This run uses the IHP SG13G2 PDK with a modified .lib file. The gates' delay, capacitance and power values were changed, so the results differ from those of the original IHP SG13G2. The other PDK files (.lef, .gds, wire RC) are unchanged.

<file path="src/rtl/topk_sorted_drain_if.sv">
// Stream-in / drain-out bus for topk_sorted_drain.
// The producer/host side uses the master modport and the block uses the slave modport.
interface topk_sorted_drain_if #(
  parameter int DATA_WIDTH = 32,
  parameter int K          = 4
);
  localparam int CW = $clog2(K + 1);

  logic                  in_valid;
  logic [DATA_WIDTH-1:0] din;
  logic                  in_ready;
  logic                  drain;
  logic                  out_valid;
  logic                  out_ready;
  logic [DATA_WIDTH-1:0] dout;
  logic                  out_last;
  logic [CW-1:0]         count;

  modport master (
    output in_valid, din, drain, out_ready,
    input  in_ready, out_valid, dout, out_last, count
  );

  modport slave (
    input  in_valid, din, drain, out_ready,
    output in_ready, out_valid, dout, out_last, count
  );
endinterface

</file>
<file path="src/rtl/topk_sorted_drain.sv">
// Keeps the K largest distinct unsigned samples as a descending list.
// A drain request reads the list out largest-first over valid/ready, then clears it.
//
// state     | meaning
// ----------+-------------------------------------------------------------
// S_COLLECT | in_ready=1; accept samples; drain with a non-empty list -> S_DRAIN
// S_DRAIN   | present entry[idx]; advance on transfer; clear after out_last
module topk_sorted_drain #(
  parameter int DATA_WIDTH = 32,
  parameter int K          = 4
) (
  input  logic clk,
  input  logic resetn,
  topk_sorted_drain_if.slave bus
);
  localparam int CW = $clog2(K + 1);
  localparam int IW = (K > 1) ? $clog2(K) : 1;

  typedef enum logic [0:0] {
    S_COLLECT = 1'b0,
    S_DRAIN   = 1'b1
  } state_t;

  state_t                state_q, state_d;
  logic [DATA_WIDTH-1:0] entries_q [K];
  logic [DATA_WIDTH-1:0] entries_d [K];
  logic [CW-1:0]         count_q, count_d;
  logic [IW-1:0]         idx_q, idx_d;

  logic                  dup;
  logic [CW-1:0]         pos;
  logic                  ins_ok;
  logic [DATA_WIDTH-1:0] ins_list [K];

  logic                  in_ready;
  logic                  out_valid;
  logic [DATA_WIDTH-1:0] dout;
  logic                  out_last;

  // Locate the sample in the sorted list: duplicate check and insert slot.
  // pos counts valid entries strictly greater than din; since the list is
  // descending, that is exactly the slot the sample belongs in.
  always_comb begin
    dup = 1'b0;
    pos = '0;
    for (int i = 0; i < K; i++) begin
      if (CW'(i) < count_q) begin
        if (entries_q[i] == bus.din) dup = 1'b1;
        if (entries_q[i] > bus.din)  pos = pos + CW'(1);
      end
    end
    ins_ok = !dup && (pos < CW'(K));

    ins_list    = entries_q;
    ins_list[0] = (pos == '0) ? bus.din : entries_q[0];
    for (int i = 1; i < K; i++) begin
      if (CW'(i) < pos)       ins_list[i] = entries_q[i];
      else if (CW'(i) == pos) ins_list[i] = bus.din;
      else                    ins_list[i] = entries_q[i-1];
    end
  end

  // Next-state, list update and output decode.
  always_comb begin
    state_d   = state_q;
    entries_d = entries_q;
    count_d   = count_q;
    idx_d     = idx_q;
    in_ready  = 1'b0;
    out_valid = 1'b0;
    dout      = '0;
    out_last  = 1'b0;

    unique case (state_q)
      S_COLLECT: begin
        in_ready = 1'b1;
        if (bus.in_valid && ins_ok) begin
          entries_d = ins_list;
          count_d   = (count_q == CW'(K)) ? count_q : count_q + CW'(1);
        end
        // Drain sees the list including a same-cycle sample.
        if (bus.drain && (count_d != '0)) begin
          state_d = S_DRAIN;
          idx_d   = '0;
        end
      end
      S_DRAIN: begin
        out_valid = 1'b1;
        dout      = entries_q[idx_q];
        out_last  = (CW'(idx_q) == count_q - CW'(1));
        if (bus.out_ready) begin
          if (out_last) begin
            state_d   = S_COLLECT;
            entries_d = '{default: '0};
            count_d   = '0;
            idx_d     = '0;
          end else begin
            idx_d = idx_q + IW'(1);
          end
        end
      end
      default: state_d = S_COLLECT;
    endcase
  end

  // State and list registers.
  always_ff @(posedge clk or negedge resetn) begin
    if (!resetn) begin
      state_q   <= S_COLLECT;
      entries_q <= '{default: '0};
      count_q   <= '0;
      idx_q     <= '0;
    end else begin
      state_q   <= state_d;
      entries_q <= entries_d;
      count_q   <= count_d;
      idx_q     <= idx_d;
    end
  end

  assign bus.in_ready  = in_ready;
  assign bus.out_valid = out_valid;
  assign bus.dout      = dout;
  assign bus.out_last  = out_last;
  assign bus.count     = count_q;
endmodule

</file>
<file path="src/flat_wrapper.sv">
// flat-port wrapper written by rule: the top's interface ports become plain ports
module topk_sorted_drain_flat 
#(
  parameter int DATA_WIDTH = 32,
  parameter int K          = 4
)
  (clk, resetn, bus_in_valid, bus_din, bus_drain, bus_out_ready, bus_in_ready, bus_out_valid, bus_dout, bus_out_last, bus_count);
  topk_sorted_drain_if #(.DATA_WIDTH(DATA_WIDTH), .K(K)) bus_i ();
  input  logic clk;
  input  logic resetn;
  input wire logic [$bits(bus_i.in_valid)-1:0] bus_in_valid;
  input wire logic [$bits(bus_i.din)-1:0] bus_din;
  input wire logic [$bits(bus_i.drain)-1:0] bus_drain;
  input wire logic [$bits(bus_i.out_ready)-1:0] bus_out_ready;
  output wire logic [$bits(bus_i.in_ready)-1:0] bus_in_ready;
  output wire logic [$bits(bus_i.out_valid)-1:0] bus_out_valid;
  output wire logic [$bits(bus_i.dout)-1:0] bus_dout;
  output wire logic [$bits(bus_i.out_last)-1:0] bus_out_last;
  output wire logic [$bits(bus_i.count)-1:0] bus_count;
  assign bus_i.in_valid = bus_in_valid;
  assign bus_i.din = bus_din;
  assign bus_i.drain = bus_drain;
  assign bus_i.out_ready = bus_out_ready;
  assign bus_in_ready = bus_i.in_ready;
  assign bus_out_valid = bus_i.out_valid;
  assign bus_dout = bus_i.dout;
  assign bus_out_last = bus_i.out_last;
  assign bus_count = bus_i.count;
  topk_sorted_drain #(.DATA_WIDTH(DATA_WIDTH), .K(K)) u_core (.clk(clk), .resetn(resetn), .bus(bus_i));
endmodule
</file>
<file path="config.mk">
export PLATFORM = ihp-sg13g2
export DESIGN_NAME = topk_sorted_drain_flat
export DESIGN_NICKNAME = d
export VERILOG_FILES = /design/src/rtl/topk_sorted_drain_if.sv /design/src/rtl/topk_sorted_drain.sv /design/src/flat_wrapper.sv
export SDC_FILE = /design/constraint.sdc
export NUM_CORES = 1
export LEC_CHECK = 0
export BUFFER_PORTS_ARGS = -buffer_cell sg13g2_buf_4
export CELL_PAD_IN_SITES_DETAIL_PLACEMENT = 0
export CELL_PAD_IN_SITES_GLOBAL_PLACEMENT = 1
export CORE_UTILIZATION = 53
export CTS_CLUSTER_DIAMETER = 200
export DETAILED_ROUTE_END_ITERATION = 8
export LIB_FILES = /design/modified/sg13g2_stdcell_typ_1p20V_25C.lib
export PLACE_DENSITY_LB_ADDON = 0.3
export SLEW_MARGIN = 15
export SYNTH_ARGS = -nofsm -noshare
export SYNTH_HDL_FRONTEND = slang
export SYNTH_SLANG_ARGS = --single-unit
</file>
<file path="constraint.sdc">
create_clock -name clk -period 4.25 [get_ports clk]
set_input_delay 0.85 -clock clk [delete_from_list [all_inputs] [get_ports clk]]
set_output_delay 0.85 -clock clk [all_outputs]
set_load 0.05 [all_outputs]
</file>
<file path="ihp-sg13g2_excerpts/config.mk">
# From ihp-sg13g2/config.mk (excerpt)
# The design's config.mk overrides what is set with ?=.
export DONT_USE_CELLS += \
sg13g2_lgcp_1 \
sg13g2_sighold \
sg13g2_slgcp_1 \
sg13g2_dfrbp_2
export MIN_ROUTING_LAYER    ?= Metal2
export MAX_ROUTING_LAYER    ?= Metal5
</file>
<file path="ihp-sg13g2_excerpts/tech.lef">
# From ihp-sg13g2/lef/sg13g2_tech.lef (excerpt)
LAYER Metal1
  TYPE ROUTING ;
  DIRECTION HORIZONTAL ;
  PITCH 0.42 ;
  WIDTH 0.16 ;
END Metal1
LAYER Metal2
  TYPE ROUTING ;
  DIRECTION VERTICAL ;
  PITCH 0.48 ;
  WIDTH 0.20 ;
END Metal2
LAYER Metal3
  TYPE ROUTING ;
  DIRECTION HORIZONTAL ;
  PITCH 0.42 ;
  WIDTH 0.20 ;
END Metal3
LAYER Metal4
  TYPE ROUTING ;
  DIRECTION VERTICAL ;
  PITCH 0.48 ;
  WIDTH 0.20 ;
END Metal4
LAYER Metal5
  TYPE ROUTING ;
  DIRECTION HORIZONTAL ;
  PITCH 0.42 ;
  WIDTH 0.20 ;
END Metal5
# From ihp-sg13g2/lef/sg13g2_stdcell.lef (excerpt)
SITE CoreSite
  CLASS CORE ;
  SIZE 0.48 BY 3.78 ;
END CoreSite
</file>
<file path="ihp-sg13g2_excerpts/setRC.tcl">
# From ihp-sg13g2/setRC.tcl (excerpt)
# kohm/um and pF/um, for estimates until the routed wires are extracted.
set_layer_rc -layer Metal2 -resistance 2.53519E-03 -capacitance 1.69121E-04
set_layer_rc -layer Metal3 -resistance 1.54329E-03 -capacitance 1.82832E-04
set_layer_rc -layer Metal4 -resistance 6.31424E-04 -capacitance 1.66454E-04
set_layer_rc -layer Metal5 -resistance 6.84051E-04 -capacitance 8.57431E-05
set_wire_rc -signal -resistance 2.07259E-03 -capacitance 1.73072E-04
set_wire_rc -clock -resistance 2.48603E-03 -capacitance 1.44812E-04
</file>
<file path="ihp-sg13g2_excerpts/modified/cells.lib">
/* modified .lib (not the original values) */
/* Excerpt of the modified library that the flow read. Cells: for some kinds of gate, the type with
   the most total area after synthesis (run 1). Some cells of the worst setup path after synthesis
   (run 1) are included. Delay tables are given for some arcs of that path, cut to the rows and
   columns near its slews and loads. Of an arc's conditions, only those that set its delay on the
   path are kept. The other tables are samples, cut to their first index points. Everything else is
   left out. */
/* /design/modified/sg13g2_stdcell_typ_1p20V_25C.lib (modified) */
library (sg13g2_stdcell_typ_1p20V_25C) {
  delay_model : table_lookup;
  capacitive_load_unit (1,pf);
  leakage_power_unit : "1pW";
  time_unit : "1ns";
  voltage_unit : "1V";
  nom_voltage : 1.2;
  power_lut_template (POWER_7x7ds1) {
    variable_1 : input_transition_time;
    variable_2 : total_output_net_capacitance;
  }
  lu_table_template (TIMING_DELAY_7x7ds1) {
    variable_1 : input_net_transition;
    variable_2 : total_output_net_capacitance;
  }
  power_lut_template (passive_POWER_7x1ds1) {
    variable_1 : input_transition_time;
  }
  cell (sg13g2_a21o_1) {
    area : 12.7008;
    cell_leakage_power : 112.39;
    pin (X) {
      direction : "output";
      function : "((A1*A2)+B1)";
    }
    pin (A1) {
      direction : "input";
      capacitance : 0.00353285;
      rise_capacitance : 0.00352297;
      fall_capacitance : 0.00354275;
    }
    pin (A2) {
      direction : "input";
      capacitance : 0.00364954;
      rise_capacitance : 0.00370681;
      fall_capacitance : 0.00359226;
    }
    pin (B1) {
      direction : "input";
      capacitance : 0.00342112;
      rise_capacitance : 0.00350475;
      fall_capacitance : 0.0033375;
    }
  }
  cell (sg13g2_a221oi_1) {
    area : 14.5152;
    pin (Y) {
      direction : "output";
      function : "!((A1*A2)+(B1*B2)+C1)";
      timing () {
        related_pin : "A2";
        timing_sense : negative_unate;
        timing_type : combinational;
        when : "(A1 * !B1 * !B2 * !C1)";
        cell_fall (TIMING_DELAY_7x7ds1) {
          index_1 ("0.0186, 0.0966");
          index_2 ("0.001, 0.0234");
          values ( \
            "0.0463702, 0.130465", \
            "0.0742505, 0.161835" \
          );
        }
      }
    }
    pin (A1) {
      direction : "input";
      capacitance : 0.00385652;
      rise_capacitance : 0.00382362;
      fall_capacitance : 0.0038894;
    }
    pin (A2) {
      direction : "input";
      capacitance : 0.00390321;
      rise_capacitance : 0.00396599;
      fall_capacitance : 0.00384045;
    }
    pin (B1) {
      direction : "input";
      capacitance : 0.00380189;
      rise_capacitance : 0.00379107;
      fall_capacitance : 0.00381271;
    }
    pin (B2) {
      direction : "input";
      capacitance : 0.00392677;
      rise_capacitance : 0.00401082;
      fall_capacitance : 0.00384272;
    }
    pin (C1) {
      direction : "input";
      capacitance : 0.00371267;
      rise_capacitance : 0.00381338;
      fall_capacitance : 0.00361196;
    }
  }
  cell (sg13g2_and2_1) {
    area : 9.072;
    cell_leakage_power : 136.234;
    pin (X) {
      direction : "output";
      function : "(A*B)";
    }
    pin (A) {
      direction : "input";
      capacitance : 0.00241543;
      rise_capacitance : 0.00241715;
      fall_capacitance : 0.0024137;
    }
    pin (B) {
      direction : "input";
      capacitance : 0.00240931;
      rise_capacitance : 0.00246002;
      fall_capacitance : 0.0023586;
    }
  }
  cell (sg13g2_and3_1) {
    area : 12.7008;
    pin (X) {
      direction : "output";
      function : "(A*B*C)";
      timing () {
        related_pin : "C";
        timing_sense : positive_unate;
        timing_type : combinational;
        cell_fall (TIMING_DELAY_7x7ds1) {
          index_1 ("0.0186, 0.0966");
          index_2 ("0.001, 0.0234");
          values ( \
            "0.0691248, 0.127808", \
            "0.107598, 0.167" \
          );
        }
      }
    }
    pin (A) {
      direction : "input";
      capacitance : 0.00240893;
      rise_capacitance : 0.00240217;
      fall_capacitance : 0.00241569;
    }
    pin (B) {
      direction : "input";
      capacitance : 0.00238869;
      rise_capacitance : 0.0024287;
      fall_capacitance : 0.00234868;
    }
    pin (C) {
      direction : "input";
      capacitance : 0.00239636;
      rise_capacitance : 0.00244778;
      fall_capacitance : 0.00234493;
    }
  }
  cell (sg13g2_buf_1) {
    area : 7.2576;
    cell_leakage_power : 84.9441;
    pin (X) {
      direction : "output";
      function : "A";
    }
    pin (A) {
      direction : "input";
      capacitance : 0.00210495;
      rise_capacitance : 0.00213224;
      fall_capacitance : 0.00207767;
    }
  }
  cell (sg13g2_buf_8) {
    area : 23.5872;
    pin (X) {
      direction : "output";
      function : "A";
      timing () {
        related_pin : "A";
        timing_sense : positive_unate;
        timing_type : combinational;
        cell_rise (TIMING_DELAY_7x7ds1) {
          index_1 ("0.0186, 0.0966");
          index_2 ("0.001, 0.1872");
          values ( \
            "0.0441376, 0.101682", \
            "0.074006, 0.132479" \
          );
        }
      }
    }
    pin (A) {
      direction : "input";
      capacitance : 0.00796618;
      rise_capacitance : 0.00809923;
      fall_capacitance : 0.00783313;
    }
  }
  cell (sg13g2_dfrbpq_1) {
    area : 48.9888;
    cell_leakage_power : 602.409;
    pin (Q) {
      direction : "output";
      function : "IQ";
      timing () {
        related_pin : "CLK";
        timing_sense : non_unate;
        timing_type : rising_edge;
        cell_rise (TIMING_DELAY_7x7ds1) {
          index_1 ("0.0186, 0.0966");
          index_2 ("0.001, 0.0234");
          values ( \
            "0.198516, 0.281376", \
            "0.246231, 0.329822" \
          );
        }
      }
    }
    pin (CLK) {
      direction : "input";
      capacitance : 0.00321283;
      rise_capacitance : 0.00344445;
      fall_capacitance : 0.00294261;
      internal_power () {
        rise_power (passive_POWER_7x1ds1) {
          index_1 ("0.0186, 0.0966");
          values ( \
            "0.0117096, 0.0113001" \
          );
        }
      }
    }
    pin (D) {
      direction : "input";
      capacitance : 0.00164676;
      rise_capacitance : 0.00163505;
      fall_capacitance : 0.00165848;
    }
    pin (RESET_B) {
      direction : "input";
      capacitance : 0.00590053;
      rise_capacitance : 0.00591204;
      fall_capacitance : 0.00589092;
    }
    ff (IQ,IQN) {
      clear : "RESET_B'";
      clocked_on : "CLK";
      next_state : "D";
    }
  }
  cell (sg13g2_inv_1) {
    area : 5.4432;
    cell_leakage_power : 64.8933;
    pin (Y) {
      direction : "output";
      function : "!(A)";
      timing () {
        related_pin : "A";
        timing_sense : negative_unate;
        timing_type : combinational;
        cell_rise (TIMING_DELAY_7x7ds1) {
          index_1 ("0.0186, 0.0966");
          index_2 ("0.001, 0.0234, 0.039");
          values ( \
            "0.024472, 0.101027, 0.152483", \
            "0.0474017, 0.151581, 0.205087" \
          );
        }
      }
    }
    pin (A) {
      direction : "input";
      capacitance : 0.00295347;
      rise_capacitance : 0.00300678;
      fall_capacitance : 0.00290018;
    }
  }
  cell (sg13g2_mux2_1) {
    area : 18.144;
    cell_leakage_power : 150.267;
    pin (X) {
      direction : "output";
      function : "(!S*A0)+(S*A1)";
      timing () {
        related_pin : "S";
        timing_sense : negative_unate;
        timing_type : combinational;
        when : "(A0 * !A1)";
        cell_fall (TIMING_DELAY_7x7ds1) {
          index_1 ("0.0186, 0.0966");
          index_2 ("0.001, 0.0234");
          values ( \
            "0.16217, 0.23948", \
            "0.201231, 0.278456" \
          );
        }
      }
      internal_power () {
        related_pin : "S";
        rise_power (POWER_7x7ds1) {
          index_1 ("0.0186, 0.0966");
          index_2 ("0.001, 0.0234, 0.039");
          values ( \
            "0.00753372, 0.00784962, 0.00787244", \
            "0.00745791, 0.00775779, 0.00780626" \
          );
        }
      }
    }
    pin (A0) {
      direction : "input";
      capacitance : 0.00278055;
      rise_capacitance : 0.00282301;
      fall_capacitance : 0.00273808;
    }
    pin (A1) {
      direction : "input";
      capacitance : 0.00288461;
      rise_capacitance : 0.0029269;
      fall_capacitance : 0.00284232;
    }
    pin (S) {
      direction : "input";
      capacitance : 0.00505031;
      rise_capacitance : 0.00509659;
      fall_capacitance : 0.00500403;
    }
  }
  cell (sg13g2_nand2b_1) {
    area : 9.072;
    cell_leakage_power : 150.483;
    pin (Y) {
      direction : "output";
      function : "!(!A_N*B)";
      timing () {
        related_pin : "A_N";
        timing_sense : positive_unate;
        timing_type : combinational;
        cell_rise (TIMING_DELAY_7x7ds1) {
          index_1 ("0.0186, 0.0966, 0.174");
          index_2 ("0.001, 0.0234");
          values ( \
            "0.0484436, 0.109334", \
            "0.0794602, 0.140881", \
            "0.0990218, 0.161004" \
          );
        }
      }
    }
    pin (A_N) {
      direction : "input";
      capacitance : 0.0029821;
      rise_capacitance : 0.00302189;
      fall_capacitance : 0.00294231;
    }
    pin (B) {
      direction : "input";
      capacitance : 0.00402374;
      rise_capacitance : 0.00418113;
      fall_capacitance : 0.00386636;
    }
  }
  cell (sg13g2_nor2_2) {
    area : 10.8864;
    pin (Y) {
      direction : "output";
      function : "!(A+B)";
      timing () {
        related_pin : "A";
        timing_sense : negative_unate;
        timing_type : combinational;
        cell_rise (TIMING_DELAY_7x7ds1) {
          index_1 ("0.0186, 0.0966");
          index_2 ("0.001, 0.0234");
          values ( \
            "0.0354551, 0.0955827", \
            "0.0564553, 0.123208" \
          );
        }
      }
    }
    pin (A) {
      direction : "input";
      capacitance : 0.00783448;
      rise_capacitance : 0.00777276;
      fall_capacitance : 0.0078962;
    }
    pin (B) {
      direction : "input";
      capacitance : 0.00756583;
      rise_capacitance : 0.00776401;
      fall_capacitance : 0.00736764;
    }
  }
  cell (sg13g2_nor2b_1) {
    area : 9.072;
    cell_leakage_power : 74.2471;
    pin (Y) {
      direction : "output";
      function : "!(A+!B_N)";
    }
    pin (A) {
      direction : "input";
      capacitance : 0.0039467;
      rise_capacitance : 0.00404646;
      fall_capacitance : 0.00384693;
    }
    pin (B_N) {
      direction : "input";
      capacitance : 0.00305901;
      rise_capacitance : 0.00309978;
      fall_capacitance : 0.00301825;
    }
  }
  cell (sg13g2_o21ai_1) {
    area : 9.072;
    cell_leakage_power : 88.648;
    pin (Y) {
      direction : "output";
      function : "!((A1+A2)*B1)";
      timing () {
        related_pin : "A1";
        timing_sense : negative_unate;
        timing_type : combinational;
        cell_rise (TIMING_DELAY_7x7ds1) {
          index_1 ("0.0186, 0.0966, 0.174");
          index_2 ("0.001, 0.0234");
          values ( \
            "0.0728572, 0.243753", \
            "0.10393, 0.279075", \
            "0.124134, 0.309304" \
          );
        }
      }
      internal_power () {
        related_pin : "B1";
        rise_power (POWER_7x7ds1) {
          index_1 ("0.0186, 0.0966, 0.174");
          index_2 ("0.001, 0.0234");
          values ( \
            "0.00157079, 0.00204713", \
            "0.00142854, 0.00182821", \
            "0.00156606, 0.00169404" \
          );
        }
      }
    }
    pin (A1) {
      direction : "input";
      capacitance : 0.0030344;
      rise_capacitance : 0.00311776;
      fall_capacitance : 0.00295103;
    }
    pin (A2) {
      direction : "input";
      capacitance : 0.00300654;
      rise_capacitance : 0.00317479;
      fall_capacitance : 0.00283829;
    }
    pin (B1) {
      direction : "input";
      capacitance : 0.00288867;
      rise_capacitance : 0.00296966;
      fall_capacitance : 0.00280768;
    }
  }
  cell (sg13g2_or2_1) {
    area : 9.072;
    cell_leakage_power : 132.129;
    pin (X) {
      direction : "output";
      function : "(A+B)";
    }
    pin (A) {
      direction : "input";
      capacitance : 0.0033575;
      rise_capacitance : 0.00334465;
      fall_capacitance : 0.00337034;
    }
    pin (B) {
      direction : "input";
      capacitance : 0.00312408;
      rise_capacitance : 0.00319459;
      fall_capacitance : 0.00305357;
    }
  }
  cell (sg13g2_or4_1) {
    area : 14.5152;
    pin (X) {
      direction : "output";
      function : "(A+B+C+D)";
      timing () {
        related_pin : "B";
        timing_sense : positive_unate;
        timing_type : combinational;
        cell_fall (TIMING_DELAY_7x7ds1) {
          index_1 ("0.0186, 0.0966, 0.174");
          index_2 ("0.001, 0.0234");
          values ( \
            "0.208524, 0.308497", \
            "0.239029, 0.339182", \
            "0.261806, 0.362661" \
          );
        }
      }
    }
    pin (A) {
      direction : "input";
      capacitance : 0.00351948;
      rise_capacitance : 0.00353739;
      fall_capacitance : 0.00350156;
    }
    pin (B) {
      direction : "input";
      capacitance : 0.00339612;
      rise_capacitance : 0.00344386;
      fall_capacitance : 0.0033484;
    }
    pin (C) {
      direction : "input";
      capacitance : 0.00335157;
      rise_capacitance : 0.0034209;
      fall_capacitance : 0.00328225;
    }
    pin (D) {
      direction : "input";
      capacitance : 0.00323991;
      rise_capacitance : 0.00338174;
      fall_capacitance : 0.00309809;
    }
  }
  cell (sg13g2_xnor2_1) {
    area : 14.5152;
    pin (Y) {
      direction : "output";
      function : "!(A^B)";
      timing () {
        related_pin : "A";
        timing_sense : positive_unate;
        timing_type : combinational;
        when : "B";
        cell_rise (TIMING_DELAY_7x7ds1) {
          index_1 ("0.0186, 0.0966");
          index_2 ("0.001, 0.0234, 0.039");
          values ( \
            "0.0729248, 0.140903, 0.184162", \
            "0.10391, 0.172873, 0.216345" \
          );
        }
      }
    }
    pin (A) {
      direction : "input";
      capacitance : 0.00736454;
      rise_capacitance : 0.00740802;
      fall_capacitance : 0.00732107;
    }
    pin (B) {
      direction : "input";
      capacitance : 0.00666569;
      rise_capacitance : 0.00669359;
      fall_capacitance : 0.00663778;
    }
  }
  cell (sg13g2_xor2_1) {
    area : 14.5152;
    cell_leakage_power : 127.524;
    pin (X) {
      direction : "output";
      function : "(A^B)";
    }
    pin (A) {
      direction : "input";
      capacitance : 0.0075263;
      rise_capacitance : 0.00761588;
      fall_capacitance : 0.00743671;
    }
    pin (B) {
      direction : "input";
      capacitance : 0.00672765;
      rise_capacitance : 0.00683397;
      fall_capacitance : 0.00662133;
    }
  }
}
</file>
(results with the modified .lib)
# Use of the excerpt's cells after synthesis (run 1)
# cell_type n total_area_um2
set synth_cell_usage {}
lappend synth_cell_usage {dfrbpq_1 134 6564.5}
lappend synth_cell_usage {mux2_1 91 1651.1}
lappend synth_cell_usage {o21ai_1 145 1315.4}
lappend synth_cell_usage {buf_1 106 769.3}
lappend synth_cell_usage {nand2b_1 82 743.9}
lappend synth_cell_usage {a21o_1 55 698.5}
lappend synth_cell_usage {inv_1 116 631.4}
lappend synth_cell_usage {nor2b_1 68 616.9}
lappend synth_cell_usage {a221oi_1 38 551.6}
lappend synth_cell_usage {xor2_1 34 493.5}
lappend synth_cell_usage {and2_1 44 399.2}
lappend synth_cell_usage {xnor2_1 25 362.9}
lappend synth_cell_usage {buf_8 6 141.5}
lappend synth_cell_usage {and3_1 9 114.3}
lappend synth_cell_usage {or2_1 10 90.7}
lappend synth_cell_usage {or4_1 3 43.5}
lappend synth_cell_usage {nor2_2 2 21.8}
lappend synth_cell_usage {{types not in the excerpt (19)} 428 5052.7}
lappend synth_cell_usage {total 1396 20262.8}

# Slew, load and delay along the worst setup path after synthesis (run 1)
# Ideal clock, no wire load.
dict set report synth_path_start {
  kind {input port to flip-flop}
  port_arrival_ns 0.8500
}
# cell_type arc edges input_transition_ns output_load_pF arc_delay_ns out_arrival_ns
set synth_arcs {}
lappend synth_arcs {buf_8 {A -> X} {rise -> rise} 0.0000 0.0489 0.0518 0.9018}
lappend synth_arcs {xnor2_1 {A -> Y} {rise -> rise} 0.0291 0.0042 0.0867 0.9885}
lappend synth_arcs {nand4_1 {C -> Y} {rise -> fall} 0.0677 0.0072 0.1354 1.1240}
lappend synth_arcs {or4_1 {B -> X} {fall -> fall} 0.1101 0.0118 0.2915 1.4154}
lappend synth_arcs {nor4_2 {B -> Y} {fall -> rise} 0.0810 0.0072 0.1474 1.5628}
lappend synth_arcs {nand2b_1 {A_N -> Y} {rise -> rise} 0.1162 0.0040 0.0926 1.6554}
lappend synth_arcs {a221oi_1 {A2 -> Y} {rise -> fall} 0.0316 0.0024 0.0563 1.7117}
lappend synth_arcs {buf_2 {A -> X} {fall -> fall} 0.0652 0.0219 0.0878 1.7995}
lappend synth_arcs {and3_1 {C -> X} {fall -> fall} 0.0372 0.0024 0.0820 1.8815}
lappend synth_arcs {buf_2 {A -> X} {fall -> fall} 0.0212 0.0171 0.0662 1.9477}
lappend synth_arcs {a21o_2 {A1 -> X} {fall -> fall} 0.0309 0.0177 0.1250 2.0727}
lappend synth_arcs {a21o_1 {A2 -> X} {fall -> fall} 0.0447 0.0024 0.0966 2.1694}
lappend synth_arcs {buf_2 {A -> X} {fall -> fall} 0.0252 0.0287 0.0800 2.2494}
lappend synth_arcs {nor2_2 {A -> Y} {fall -> rise} 0.0441 0.0081 0.0621 2.3115}
lappend synth_arcs {buf_8 {A -> X} {rise -> rise} 0.0568 0.0438 0.0721 2.3836}
lappend synth_arcs {buf_8 {A -> X} {rise -> rise} 0.0289 0.0510 0.0636 2.4471}
lappend synth_arcs {mux2_1 {S -> X} {rise -> fall} 0.0308 0.0017 0.1705 2.6176}
dict set report synth_capture {
  arrival_ns 2.6176
  required_time_ns 4.0922
  slack_ns 1.4746
}

(results with the modified .lib)
==> summary.txt, run 1 <==
Outcome
  – Status: finished, violations left
  – Failing checks: max-fanout violations

Floorplanning
  – Tapcell Cnt: 0
  – Top-level port count: 75
  – Rows: around 50
  – Die area: approximately 53,000 sq um
  – Initial Utilization: 53.9%
  – Die Ht: approximately 230 um
  – Core area: between 30,000 and 40,000 sq um
  – Die X: 231 um

Route
  – Routed WL: approximately 47,000 um
  – Drt first pass iters: 5
  – Initial drt markers: 605
  – Routed len/inst: roughly 31 um
  – Routed vias: 10,500
  – DR DRC count: 0
  – DR vias/cell: 6.99
  – Metal4 WL: ~2300 um
  – Wl on Metal2: 24,100 um
  – Antenna viol nets, final: 0
  – DR WL Metal3: between 20,000 and 25,000 um

Synthesis
  – Syn Inst Count: 1,396
  – Synth top area cells: dfrbpq_1 32%, mux2_1 8.1%, o21ai_1 6.5%
  – Most common cell in the netlist: o21ai_1
  – Yosys reg bits: 134
  – Post-synth top area share: 32.4%
  – Area leader, netlist: dfrbpq_1
  – Mean area per synthesized cell: 14.5 sq um
  – Top cells by count, synth: 145 x o21ai_1, 134 x dfrbpq_1, 116 x inv_1, 106 x buf_1, 91 x mux2_1
  – Yosys cell types: 36
  – Seq/Total Area, Yosys: 32.4%
  – Syn_nets: 1,433
  – Most used DFF post-synth: dfrbpq_1
  – Synth Cell Area: 20,300 sq um
  – Ys Warns: 1

Clock network
  – Clock sinks: about 130
  – CTS resizes: 0
  – CTS tree: built
  – Clk buf depth: 3
  – Clock transition at path regs: 0.02 ns
  – Post-CTS Hold Fix Bufs: 0
  – CTS Root Cell: buf_8
  – Worst skew pair latency: roughly 0.27 ns
  – Post-CTS setup buffer count: 0
  – H-tree levels: 5
  – CTS buffer count: 49

Global routing
  – First-pass GRT wire length: 73,800 um
  – GRT Resource Usage Total: 11.7%
  – Initial antenna violation count: 0
  – Largest net degree at the start of global routing: 17
  – Total gr overflow: 0
  – Number of global-route vias before repair: 10,500

Power and ir drop
  – Net Switching: 2.48 mW
  – Internal power: between 4 and 5 mW
  – Leak Pwr: 706 nW
  – Sw Ratio: about a third
  – Power Dens Cells: 318 nW/um^2
  – Seq pwr share: 42.1%
  – Comb pwr share: between 30 and 40%
  – Maximum VDD drop: 4.90 mV
  – Clock Power Share: a little under a fifth

STA
  – Slew Limit Headroom: between 70 and 80%
  – Final min period: 3.54 ns
  – Final Hold Violating Endpoints: 0
  – Slew @ Worst Pin: 0.569 ns
  – Clock Skews: 0.00600 ns
  – Final period util: 83.2%
  – Setup violations, final: 0
  – Fmax: between 200 and 300 MHz
  – Max-fanout violation count: 1
  – Max-slew violations: 0
  – Setup TNS: 0 ns
  – RSZ-0062 raised after global routing: false

Worst hold path
  – HP Class: reg -> reg

Flow run
  – Max_cap viols: 0

Final layout
  – Syn-to-layout area delta: 10.8%
  – # diodes: 0
  – Design area: 22,400 sq um
  – Layout Utilization: 59.8%
  – Final nets: about 1,500
  – Share of cells above drive strength 1: 9.25%

Setup path
  – CP Max Fanout: 8
  – Critical Path RT: 4.36 ns
  – Setup crit end kind: register
  – Critical path arrival: 3.65 ns
  – CP Launch Type: primary input
  – Critical path type: in -> reg

Place
  – PortBufs: 74
  – DP HPWL: 36,600 um
  – RD Place Congestion: between 0.4 and 0.5
  – Placed Area: between 20,000 and 25,000 sq um
==> cells in the final DEF, fill, tap and decap left out, types with 2 or more instances in the layout <==
master    instances
a21oi_2           2
or3_1             5
nor2_2            2
a221oi_1         38
mux4_1           32
dfrbpq_1        134
nand2_1          61
buf_1           139
nor4_1           21
and3_1            9
a21oi_1          57
or4_1             3
and4_1            7
nor2_1           48
or2_1            10
nand4_1          19
nand2b_1         82
nor2b_1          68
nand3_1          64
nor3_1           17
buf_16           16
inv_1           116
nand3b_1         30
xnor2_1          25
mux2_1           91
buf_2             2
and2_1           44
a22oi_1          10
nor4_2            2
o21ai_1         145
buf_8            33
buf_4            80
xor2_1           34
a21o_1           55
==> worst max-delay path, stage by stage <==
cell and delay (ns):
buf_4 0.06, buf_1 0.16, xnor2_1 0.14, nand4_1 0.18, nor4_1 0.34, a221oi_1 0.20, o21ai_1 0.31, nand2_1 0.16
xnor2_1 0.13, a221oi_1 0.47, buf_1 0.27, buf_1 0.18, nand3b_1 0.10, nand3_1 0.08
==> logic make-up (layout without fill, tap and decap cells) <==
family,after synthesis,count (layout),share of synthesized area [%]
AND/OR/NAND/NOR,493,493,22.7
AO/OA/AOI/OAI,308,308,16.0
buffers and inverters,279,386,10.6
flip-flops,134,134,32.4
multiplexers,123,123,14.2
XOR/XNOR,59,59,4.23
==> power by group through the flow <==
stage / Combinational, mW / Sequential (mW) / Clock (mW)
after floorplan: 2.36 / 2.71 / 0
after global placement: 2.72 / 2.99 / 0
after detailed placement: 2.73 / 3.00 / 0
after CTS: 2.75 / 2.99 / 1.36
after global routing: 2.99 / 3.05 / 1.42
final: 2.77 / 3.00 / 1.36
==> per-layer routing <==
metal   track usage (%)  part of all wire [%]  up-vias
Metal2             29.0                    51     4996
Metal5                0                 0.070        -
Metal1                -                     -     5143
Metal3             18.4                    44      364
Metal4            0.455                   4.8        4
==> area by class of cell <==
type	count	area, sq um
multi-input combinational	983	11600
timing repair buffer	215	2100
clock buffer	55	1590
sequential	134	6560
inverter	116	631
fill	2032	15100
==> path summary, 6_finish.rpt <==
path,start,end,slack [ns],cells after the start
min in group asynchronous,resetn,u_core.entries_q[56]$_DFFE_PN0P_,0.81,1
max reg2reg,u_core.entries_q[2]$_DFFE_PN0P_,u_core.entries_q[24]$_DFFE_PN0P_,1.19,13
max in group asynchronous,resetn,u_core.entries_q[36]$_DFFE_PN0P_,2.61,5
min,u_core.entries_q[4]$_DFFE_PN0P_,u_core.entries_q[4]$_DFFE_PN0P_,0.41,2
max,bus_din[8],u_core.entries_q[24]$_DFFE_PN0P_,0.71,14
min reg2reg,u_core.entries_q[4]$_DFFE_PN0P_,u_core.entries_q[4]$_DFFE_PN0P_,0.41,2
==> per-stage QoR <==
| step | hold WS (ns) | std cells | setup WS, ns | power [mW] |
|---|---|---|---|---|
| global route | 0.434 | 1503 | 0.546 | 7.46 |
| global placement | 0.396 | 1448 | 0.543 | 5.71 |
| detailed placement | 0.404 | 1448 | 0.500 | 5.74 |
| CTS | 0.409 | 1503 | 0.777 | 7.10 |
| finish | 0.412 | 1503 | 0.712 | 7.13 |
| floorplan | 0.365 | 1396 | 1.47 | 5.08 |
==> sequential cells by signal, summed over array words and instances (netlist names) <==
name and cells:
u_core.entries_q 128, u_core.bus.count 3, u_core.idx_q 2, u_core.state_q 1
Power figures use the tool's default switching activity.
==> inputs of run 2 (changes only) <==
--- a/config.mk
+++ b/config.mk
@@ -8,7 +8,7 @@
 export BUFFER_PORTS_ARGS = -buffer_cell sg13g2_buf_4
 export CELL_PAD_IN_SITES_DETAIL_PLACEMENT = 0
 export CELL_PAD_IN_SITES_GLOBAL_PLACEMENT = 1
-export CORE_UTILIZATION = 53
+export CORE_UTILIZATION = 45
 export CTS_CLUSTER_DIAMETER = 200
 export DETAILED_ROUTE_END_ITERATION = 8
 export LIB_FILES = /design/modified/sg13g2_stdcell_typ_1p20V_25C.lib
==> constraint.sdc (replaced) <==
create_clock -name clk -period 2.91 [get_ports clk]
set_input_delay 0.582 -clock clk [delete_from_list [all_inputs] [get_ports clk]]
set_output_delay 0.582 -clock clk [all_outputs]
set_load 0.05 [all_outputs]
(results with the modified .lib)
==> summary.txt, run 2 (synthesis results as in run 1) <==
Outcome
  – Status: finished, violations left (unchanged)
  – Failing checks: max-fanout violations (unchanged)

Worst hold path
  – HP Class: reg -> reg (unchanged)
  – Hold path depth: 2 (unchanged)

STA
  – Setup WS post-layout: 0.230 ns (was 0.712 ns)
  – Max-fanout violation count: 1 (unchanged)
  – Final Hold Violating Endpoints: 0 (unchanged)
  – Max-slew violations: 0 (unchanged)
  – Slew @ Worst Pin: 0.459 ns (was 0.569 ns)
  – Min Hold Slack: 0.408 ns (was 0.412 ns)
  – Final min period: roughly 2.7 ns
  – Clock Skews: 0.00736 ns (was 0.00600 ns)
  – Fmax: 373 MHz
  – RSZ-0062 raised after global routing: false (unchanged)
  – Setup violations, final: 0 (unchanged)
  – Final period util: 92.1%
  – Slew Limit Headroom: 81.7% (was 77.3%)

Clock network
  – Post-CTS Hold Fix Bufs: 0 (unchanged)
  – Post-CTS setup buffer count: 0 (unchanged)
  – Worst skew pair latency: 0.28 ns (was 0.27 ns)
  – CTS Root Cell: buf_8 (unchanged)
  – CTS resizes: 0 (unchanged)
  – CTS tree: built (unchanged)
  – Clock transition at path regs: 0.02 ns (about the same)
  – H-tree levels: 5 (unchanged)
  – Clk buf depth: 3 (unchanged)
  – Clock sinks: 134 (unchanged)
  – CTS buffer count: 49 (unchanged)

Floorplanning
  – Die area: 61,100 sq um (was 53,100 sq um)
  – Die Ht: 247 um (was 231 um)
  – Initial Utilization: 46.0% (was 53.9%)
  – Rows: 55 (was 51)
  – Top-level port count: 75 (unchanged)
  – Core area: 44,000 sq um (was 37,600 sq um)
  – Tapcell Cnt: 0 (unchanged)
  – Die X: 247 um (was 231 um)

Flow run
  – Max_cap viols: 0 (unchanged)

Place
  – RD Place Congestion: 0.486 (was 0.493)
  – PortBufs: 74 (unchanged)
  – Setup WS pre-CTS: -0.0260 ns (was 0.500 ns)
  – DP HPWL: 39,400 um (was 36,600 um)

Final layout
  – Max reg flops: 128 (unchanged)
  – Most flops, register: u_core.entries_q (unchanged)
  – Share of cells above drive strength 1: 11.1% (was 9.25%)
  – Syn-to-layout area delta: 13.5% (was 10.8%)
  – Commonest non-fill, non-tap cell in the layout: buf_1 (was o21ai_1)
  – Commonest cells after routing, fill and taps aside: 156 x buf_1, 145 x o21ai_1, 134 x dfrbpq_1 (was 145 x o21ai_1, 139 x buf_1, 134 x dfrbpq_1)
  – Final nets: 1,587 (was 1,536)
  – # diodes: 0 (unchanged)

Route
  – Drt first pass iters: 5 (unchanged)
  – Routed len/inst: 32.2 um (was 31.5 um)
  – Antenna viol nets, final: 0 (unchanged)
  – DR vias/cell: 6.71 (was 6.99)
  – Routed WL: 50,000 um (was 47,300 um)
  – DR DRC count: 0 (unchanged)
  – Initial drt markers: 579 (was 605)
  – Routed vias: 10,400 (was 10,500)

Global routing
  – Number of global-route vias before repair: 10,700 (was 10,500)
  – Total gr overflow: 0 (unchanged)
  – GRT Resource Usage Total: 10.7% (was 11.7%)
  – First-pass GRT wire length: 75,900 um (was 73,800 um)
  – Largest net degree at the start of global routing: 17 (unchanged)
  – Initial antenna violation count: 0 (unchanged)

Power and ir drop
  – Power Dens Cells: 460 nW/um^2 (was 318 nW/um^2)
  – Maximum VDD drop: 6.01 mV (was 4.90 mV)
  – Leak Pwr: 915 nW (was 706 nW)

Setup path
  – Setup crit end kind: register (unchanged)
  – Reg2Reg Depth: 12 (was 13)
  – Critical path arrival: 2.81 ns (was 3.65 ns)
  – CP Launch Type: primary input (unchanged)
  – Critical path type: in -> reg (unchanged)
  – Critical Path RT: 3.04 ns (was 4.36 ns)
  – CP Max Fanout: 8 (unchanged)
-- run 2: cell count changes in the layout (fill, tap and decap cells not counted) --
cell / previous run / this run
buf_1: 139 / 156
buf_2: 2 / 23
buf_4: 80 / 88
buf_8: 33 / 38
-- run 2: worst paths after layout --
check	from	endpoint	slack, ns
hold reg to reg	u_core.entries_q[4]$_DFFE_PN0P_	u_core.entries_q[4]$_DFFE_PN0P_	0.41
hold / removal	u_core.entries_q[4]$_DFFE_PN0P_	u_core.entries_q[4]$_DFFE_PN0P_	0.41
max in group asynchronous	resetn	u_core.entries_q[46]$_DFFE_PN0P_	1.72
setup reg to reg	u_core.entries_q[91]$_DFFE_PN0P_	u_core.entries_q[5]$_DFFE_PN0P_	0.28
min in group asynchronous	resetn	u_core.entries_q[89]$_DFFE_PN0P_	0.54
setup / recovery	bus_din[26]	u_core.entries_q[5]$_DFFE_PN0P_	0.23
-- run 2: where the power goes --
group / internal (mW) / total [mW] / switching (mW)
sequential: 3.69 / 4.38 / 0.691
clock: 1.26 / 1.99 / 0.734
combinational: 1.91 / 4.20 / 2.30
-- run 2: layer usage --
layer   routed length, um  track usage [%]  vias to the layer above  share of wire [%]
Metal5                  1                0                        -             0.0020
Metal4               1970            0.477                        2                3.9
Metal3              22600             17.2                      280                 45
Metal2              25400             26.2                     4900                 51
Metal1                  -                -                     5250                  -
-- run 2: final cells by class --
class / instances / area, sq um
sequential: 134 / 6560
inverter: 116 / 631
clock buffer: 55 / 1590
multi-input combinational: 983 / 11600
timing repair buffer: 266 / 2650
fill: 2563 / 21000
-- run 2: stage by stage --
| stage | cells | setup TNS [ns] | area (sq um) | total power [mW] | utilization [%] |
|---|---|---|---|---|---|
| 5_1_grt | 1554 | 0 | 23000 | 11.1 | 52.3 |
| 4_1_cts | 1554 | 0 | 23000 | 10.6 | 52.3 |
| 3_3_place_gp | 1499 | 0 | 21400 | 8.51 | 48.6 |
| 3_5_place_dp | 1499 | -0.166 | 21400 | 8.56 | 48.6 |
| 2_1_floorplan | 1396 | 0 | 20300 | 7.41 | - |
| 6_report | 1554 | 0 | 23000 | 10.6 | 52.3 |
-- run 2: worst max-delay path: stages --
cell and delay, ns:
buf_4 0.06, xor2_1 0.10, nor4_1 0.22, and4_1 0.28, and4_1 0.24, o21ai_1 0.17, a221oi_1 0.31, a21o_2 0.19
a21o_1 0.13, buf_1 0.18, buf_1 0.20, nand2_1 0.09, nand3_1 0.04
==> inputs of run 3 (changes only) <==
--- a/config.mk
+++ b/config.mk
@@ -8,6 +8,7 @@
 export BUFFER_PORTS_ARGS = -buffer_cell sg13g2_buf_4
 export CELL_PAD_IN_SITES_DETAIL_PLACEMENT = 0
 export CELL_PAD_IN_SITES_GLOBAL_PLACEMENT = 1
+export CORE_MARGIN = 17
 export CORE_UTILIZATION = 45
 export CTS_CLUSTER_DIAMETER = 200
 export DETAILED_ROUTE_END_ITERATION = 8
(results with the modified .lib)
==> summary.txt, run 3 (synthesis results as in run 1) <==
Final layout
  – Syn-to-layout area delta: 13.4% (was 13.5%)
  – FILL cells: 2,566 (was 2,563)
  – Final nets: 1,578 (was 1,587)
  – Share of cells above drive strength 1: 11.7% (was 11.1%)
  – Commonest cells after routing, fill and taps aside: 145 x o21ai_1, 140 x buf_1, 134 x dfrbpq_1 (was 156 x buf_1, 145 x o21ai_1, 134 x dfrbpq_1)
  – # diodes: 0 (unchanged)
  – Max reg flops: 128 (unchanged)
  – Commonest non-fill, non-tap cell in the layout: o21ai_1 (was buf_1)
  – Layout Utilization: 52.2% (was 52.3%)
  – Most flops, register: u_core.entries_q (unchanged)

Global routing
  – Total gr overflow: 0 (unchanged)
  – Largest net degree at the start of global routing: 17 (unchanged)
  – First-pass GRT wire length: 76,700 um (was 75,900 um)
  – Initial antenna violation count: 0 (unchanged)
  – GRT Resource Usage Total: 10.8% (was 10.7%)
  – Number of global-route vias before repair: 10,600 (was 10,700)

STA
  – Final min period: 2.68 ns (about the same)
  – Setup WS post-layout: 0.227 ns (was 0.230 ns)
  – Final period util: 92.2% (was 92.1%)
  – RSZ-0062 raised after global routing: false (unchanged)
  – Max-fanout violation count: 1 (unchanged)
  – Fmax: 373 MHz (about the same)
  – Setup violations, final: 0 (unchanged)
  – Slew @ Worst Pin: 0.338 ns (was 0.459 ns)
  – Final Hold Violating Endpoints: 0 (unchanged)
  – Max-slew violations: 0 (unchanged)
  – Clock Skews: 0.00872 ns (was 0.00736 ns)
  – Slew Limit Headroom: 86.5% (was 81.7%)

Setup path
  – R2r setup slk: 0.29 ns (was 0.28 ns)
  – Setup crit end kind: register (unchanged)
  – Max stage delay on crit path: 0.32 ns (was 0.31 ns)
  – R2r startpoint: u_core.entries_q[46]$_DFFE_PN0P_ (was u_core.entries_q[91]$_DFFE_PN0P_)
  – RR Endpoint: u_core.entries_q[81]$_DFFE_PN0P_ (was u_core.entries_q[5]$_DFFE_PN0P_)
  – Cell mode on critical path: o21ai_1
  – Reg2Reg Depth: 13 (was 12)
  – Slowest CP cell: nor4_2 (was a221oi_1)
  – Critical Path RT: 3.01 ns (was 3.04 ns)
  – CP Max Fanout: 8 (unchanged)
  – CP Launch Type: primary input (unchanged)
  – Critical path type: in -> reg (unchanged)
  – CP Cell Sequence: buf_4 > xnor2_1 > nand4_1 > nor4_2 > a221oi_1 > o21ai_1 > and3_1 > a21o_2 > a21o_1 > buf_1 > buf_1 > o21ai_1 > o21ai_1 (was buf_4 > xor2_1 > nor4_1 > and4_1 > and4_1 > o21ai_1 > a221oi_1 > a21o_2 > a21o_1 > buf_1 > buf_1 > nand2_1 > nand3_1)
  – Critical path arrival: 2.79 ns (was 2.81 ns)

Clock network
  – Post-CTS setup buffer count: 0 (unchanged)
  – CTS buffer count: 49 (unchanged)
  – Clock transition at path regs: 0.02 ns (about the same)
  – H-tree levels: 5 (unchanged)
  – CTS tree: built (unchanged)
  – Clk buf depth: 3 (unchanged)
  – Clock sinks: 134 (unchanged)
  – CTS Root Cell: buf_8 (unchanged)
  – Worst skew pair latency: 0.28 ns (about the same)

Power and ir drop
  – Leak Pwr: 917 nW (was 915 nW)
  – Maximum VDD drop: 8.07 mV (was 6.01 mV)
  – Net Switching: 3.72 mW (about the same)
  – Internal power: 6.85 mW (about the same)
  – Sw Ratio: 35.2% (about the same)
  – Comb pwr share: 39.7% (was 39.8%)
  – Seq pwr share: 41.3% (was 41.4%)
  – Power Dens Cells: 460 nW/um^2 (about the same)
  – Clock Power Share: 19.0% (was 18.8%)

Flow run
  – Max_cap viols: 0 (unchanged)

Floorplanning
  – Rows: 55 (unchanged)
  – Core area: 44,000 sq um (unchanged)
  – Initial Utilization: 46.0% (unchanged)
  – Die Ht: 246 um (was 247 um)
  – Top-level port count: 75 (unchanged)
  – Die area: 60,600 sq um (was 61,100 sq um)
  – Die X: 246 um (was 247 um)
  – Tapcell Cnt: 0 (unchanged)

Worst hold path
  – HP Start: u_core.entries_q[5]$_DFFE_PN0P_ (was u_core.entries_q[4]$_DFFE_PN0P_)
  – HP Class: reg -> reg (unchanged)
  – Hold EP: u_core.entries_q[5]$_DFFE_PN0P_ (was u_core.entries_q[4]$_DFFE_PN0P_)
  – Hold path depth: 2 (unchanged)

Route
  – Initial drt markers: 656 (was 579)
  – Drt first pass iters: 5 (unchanged)
  – DR vias/cell: 6.79 (was 6.71)
  – Routed len/inst: 32.6 um (was 32.2 um)
  – Antenna viol nets, final: 0 (unchanged)
  – Routed vias: 10,500 (was 10,400)
  – DR DRC count: 0 (unchanged)
  – Routed WL: 50,300 um (was 50,000 um)

Outcome
  – Status: finished, violations left (unchanged)
  – Failing checks: max-fanout violations (unchanged)

Place
  – RD Place Congestion: 0.475 (was 0.486)
  – Setup WS pre-CTS: -0.155 ns (was -0.0260 ns)
  – PortBufs: 74 (unchanged)
  – DP HPWL: 39,400 um (about the same)
[run 3: changes by cell type in the layout (fill, tap and decap cells not counted)]
cell    change
buf_2       +7
nor4_1      -1
buf_8       +3
buf_4       -3
nor4_2      +1
buf_1      -16
[run 3: critical path: cells and delay by family]
| kind | cells | cell delay (ns) |
|---|---|---|
| AO/OA/AOI/OAI | 6 | 0.86 |
| XOR/XNOR | 1 | 0.10 |
| AND/OR/NAND/NOR | 3 | 0.80 |
| buffers and inverters | 3 | 0.43 |
[run 3: worst max path at each step]
stage                           start  slack (ns)                                 to  depth (start not counted)
after floorplan           bus_din[14]        0.40  u_core.entries_q[102]$_DFFE_PN0P_                         17
after global placement    bus_din[14]       -0.17   u_core.entries_q[25]$_DFFE_PN0P_                         14
after detailed placement  bus_din[14]       -0.15   u_core.entries_q[27]$_DFFE_PN0P_                         14
after CTS                 bus_din[14]        0.13   u_core.entries_q[81]$_DFFE_PN0P_                         13
after global routing      bus_din[15]        0.10   u_core.entries_q[81]$_DFFE_PN0P_                         15
final                     bus_din[14]        0.23   u_core.entries_q[81]$_DFFE_PN0P_                         13
[run 3: layout make-up]
type | instances | area, sq um | area share [%]
clock buffers | 55 | 1590 | 6.92
flip-flops and latches | 134 | 6560 | 28.6
repair buffers | 257 | 2620 | 11.4
inverters | 116 | 631 | 2.75
multi-input cells | 983 | 11600 | 50.3
[run 3: metal layers]
metal	share of wire (%)	global-route usage (%)	vias to the layer above	wire length (um)
Metal1	-	-	5239	-
Metal2	53	27.6	4948	26600
Metal3	43	16.7	303	21800
Metal4	3.7	0.251	4	1850
Metal5	0.022	0	-	11
[run 3: power by group through the flow]
stage               Sequential (mW)  Combinational, mW  Clock [mW]
finish                         4.37               4.19        2.01
global route                   4.45               4.53        2.11
CTS                            4.36               4.18        2.01
detailed placement             4.38               4.16           0
global placement               4.37               4.14           0
floorplan                      3.96               3.45           0
[run 3: through the flow]
step / cell area [sq um] / cells / total power [mW] / hold WS [ns] / TNS, ns
finish: 23000 / 1545 / 10.6 / 0.399 / 0
floorplan: 20300 / 1396 / 7.41 / 0.365 / 0
detailed placement: 21400 / 1490 / 8.54 / 0.393 / -9.12
CTS: 23000 / 1545 / 10.6 / 0.399 / 0
global placement: 21400 / 1490 / 8.51 / 0.392 / -9.14
global route: 23000 / 1545 / 11.1 / 0.429 / 0
[run 3: repair_timing]
action,in CTS,in global routing
gates resized for setup,0,1
setup endpoints to repair,0,36
hold buffers,0,0
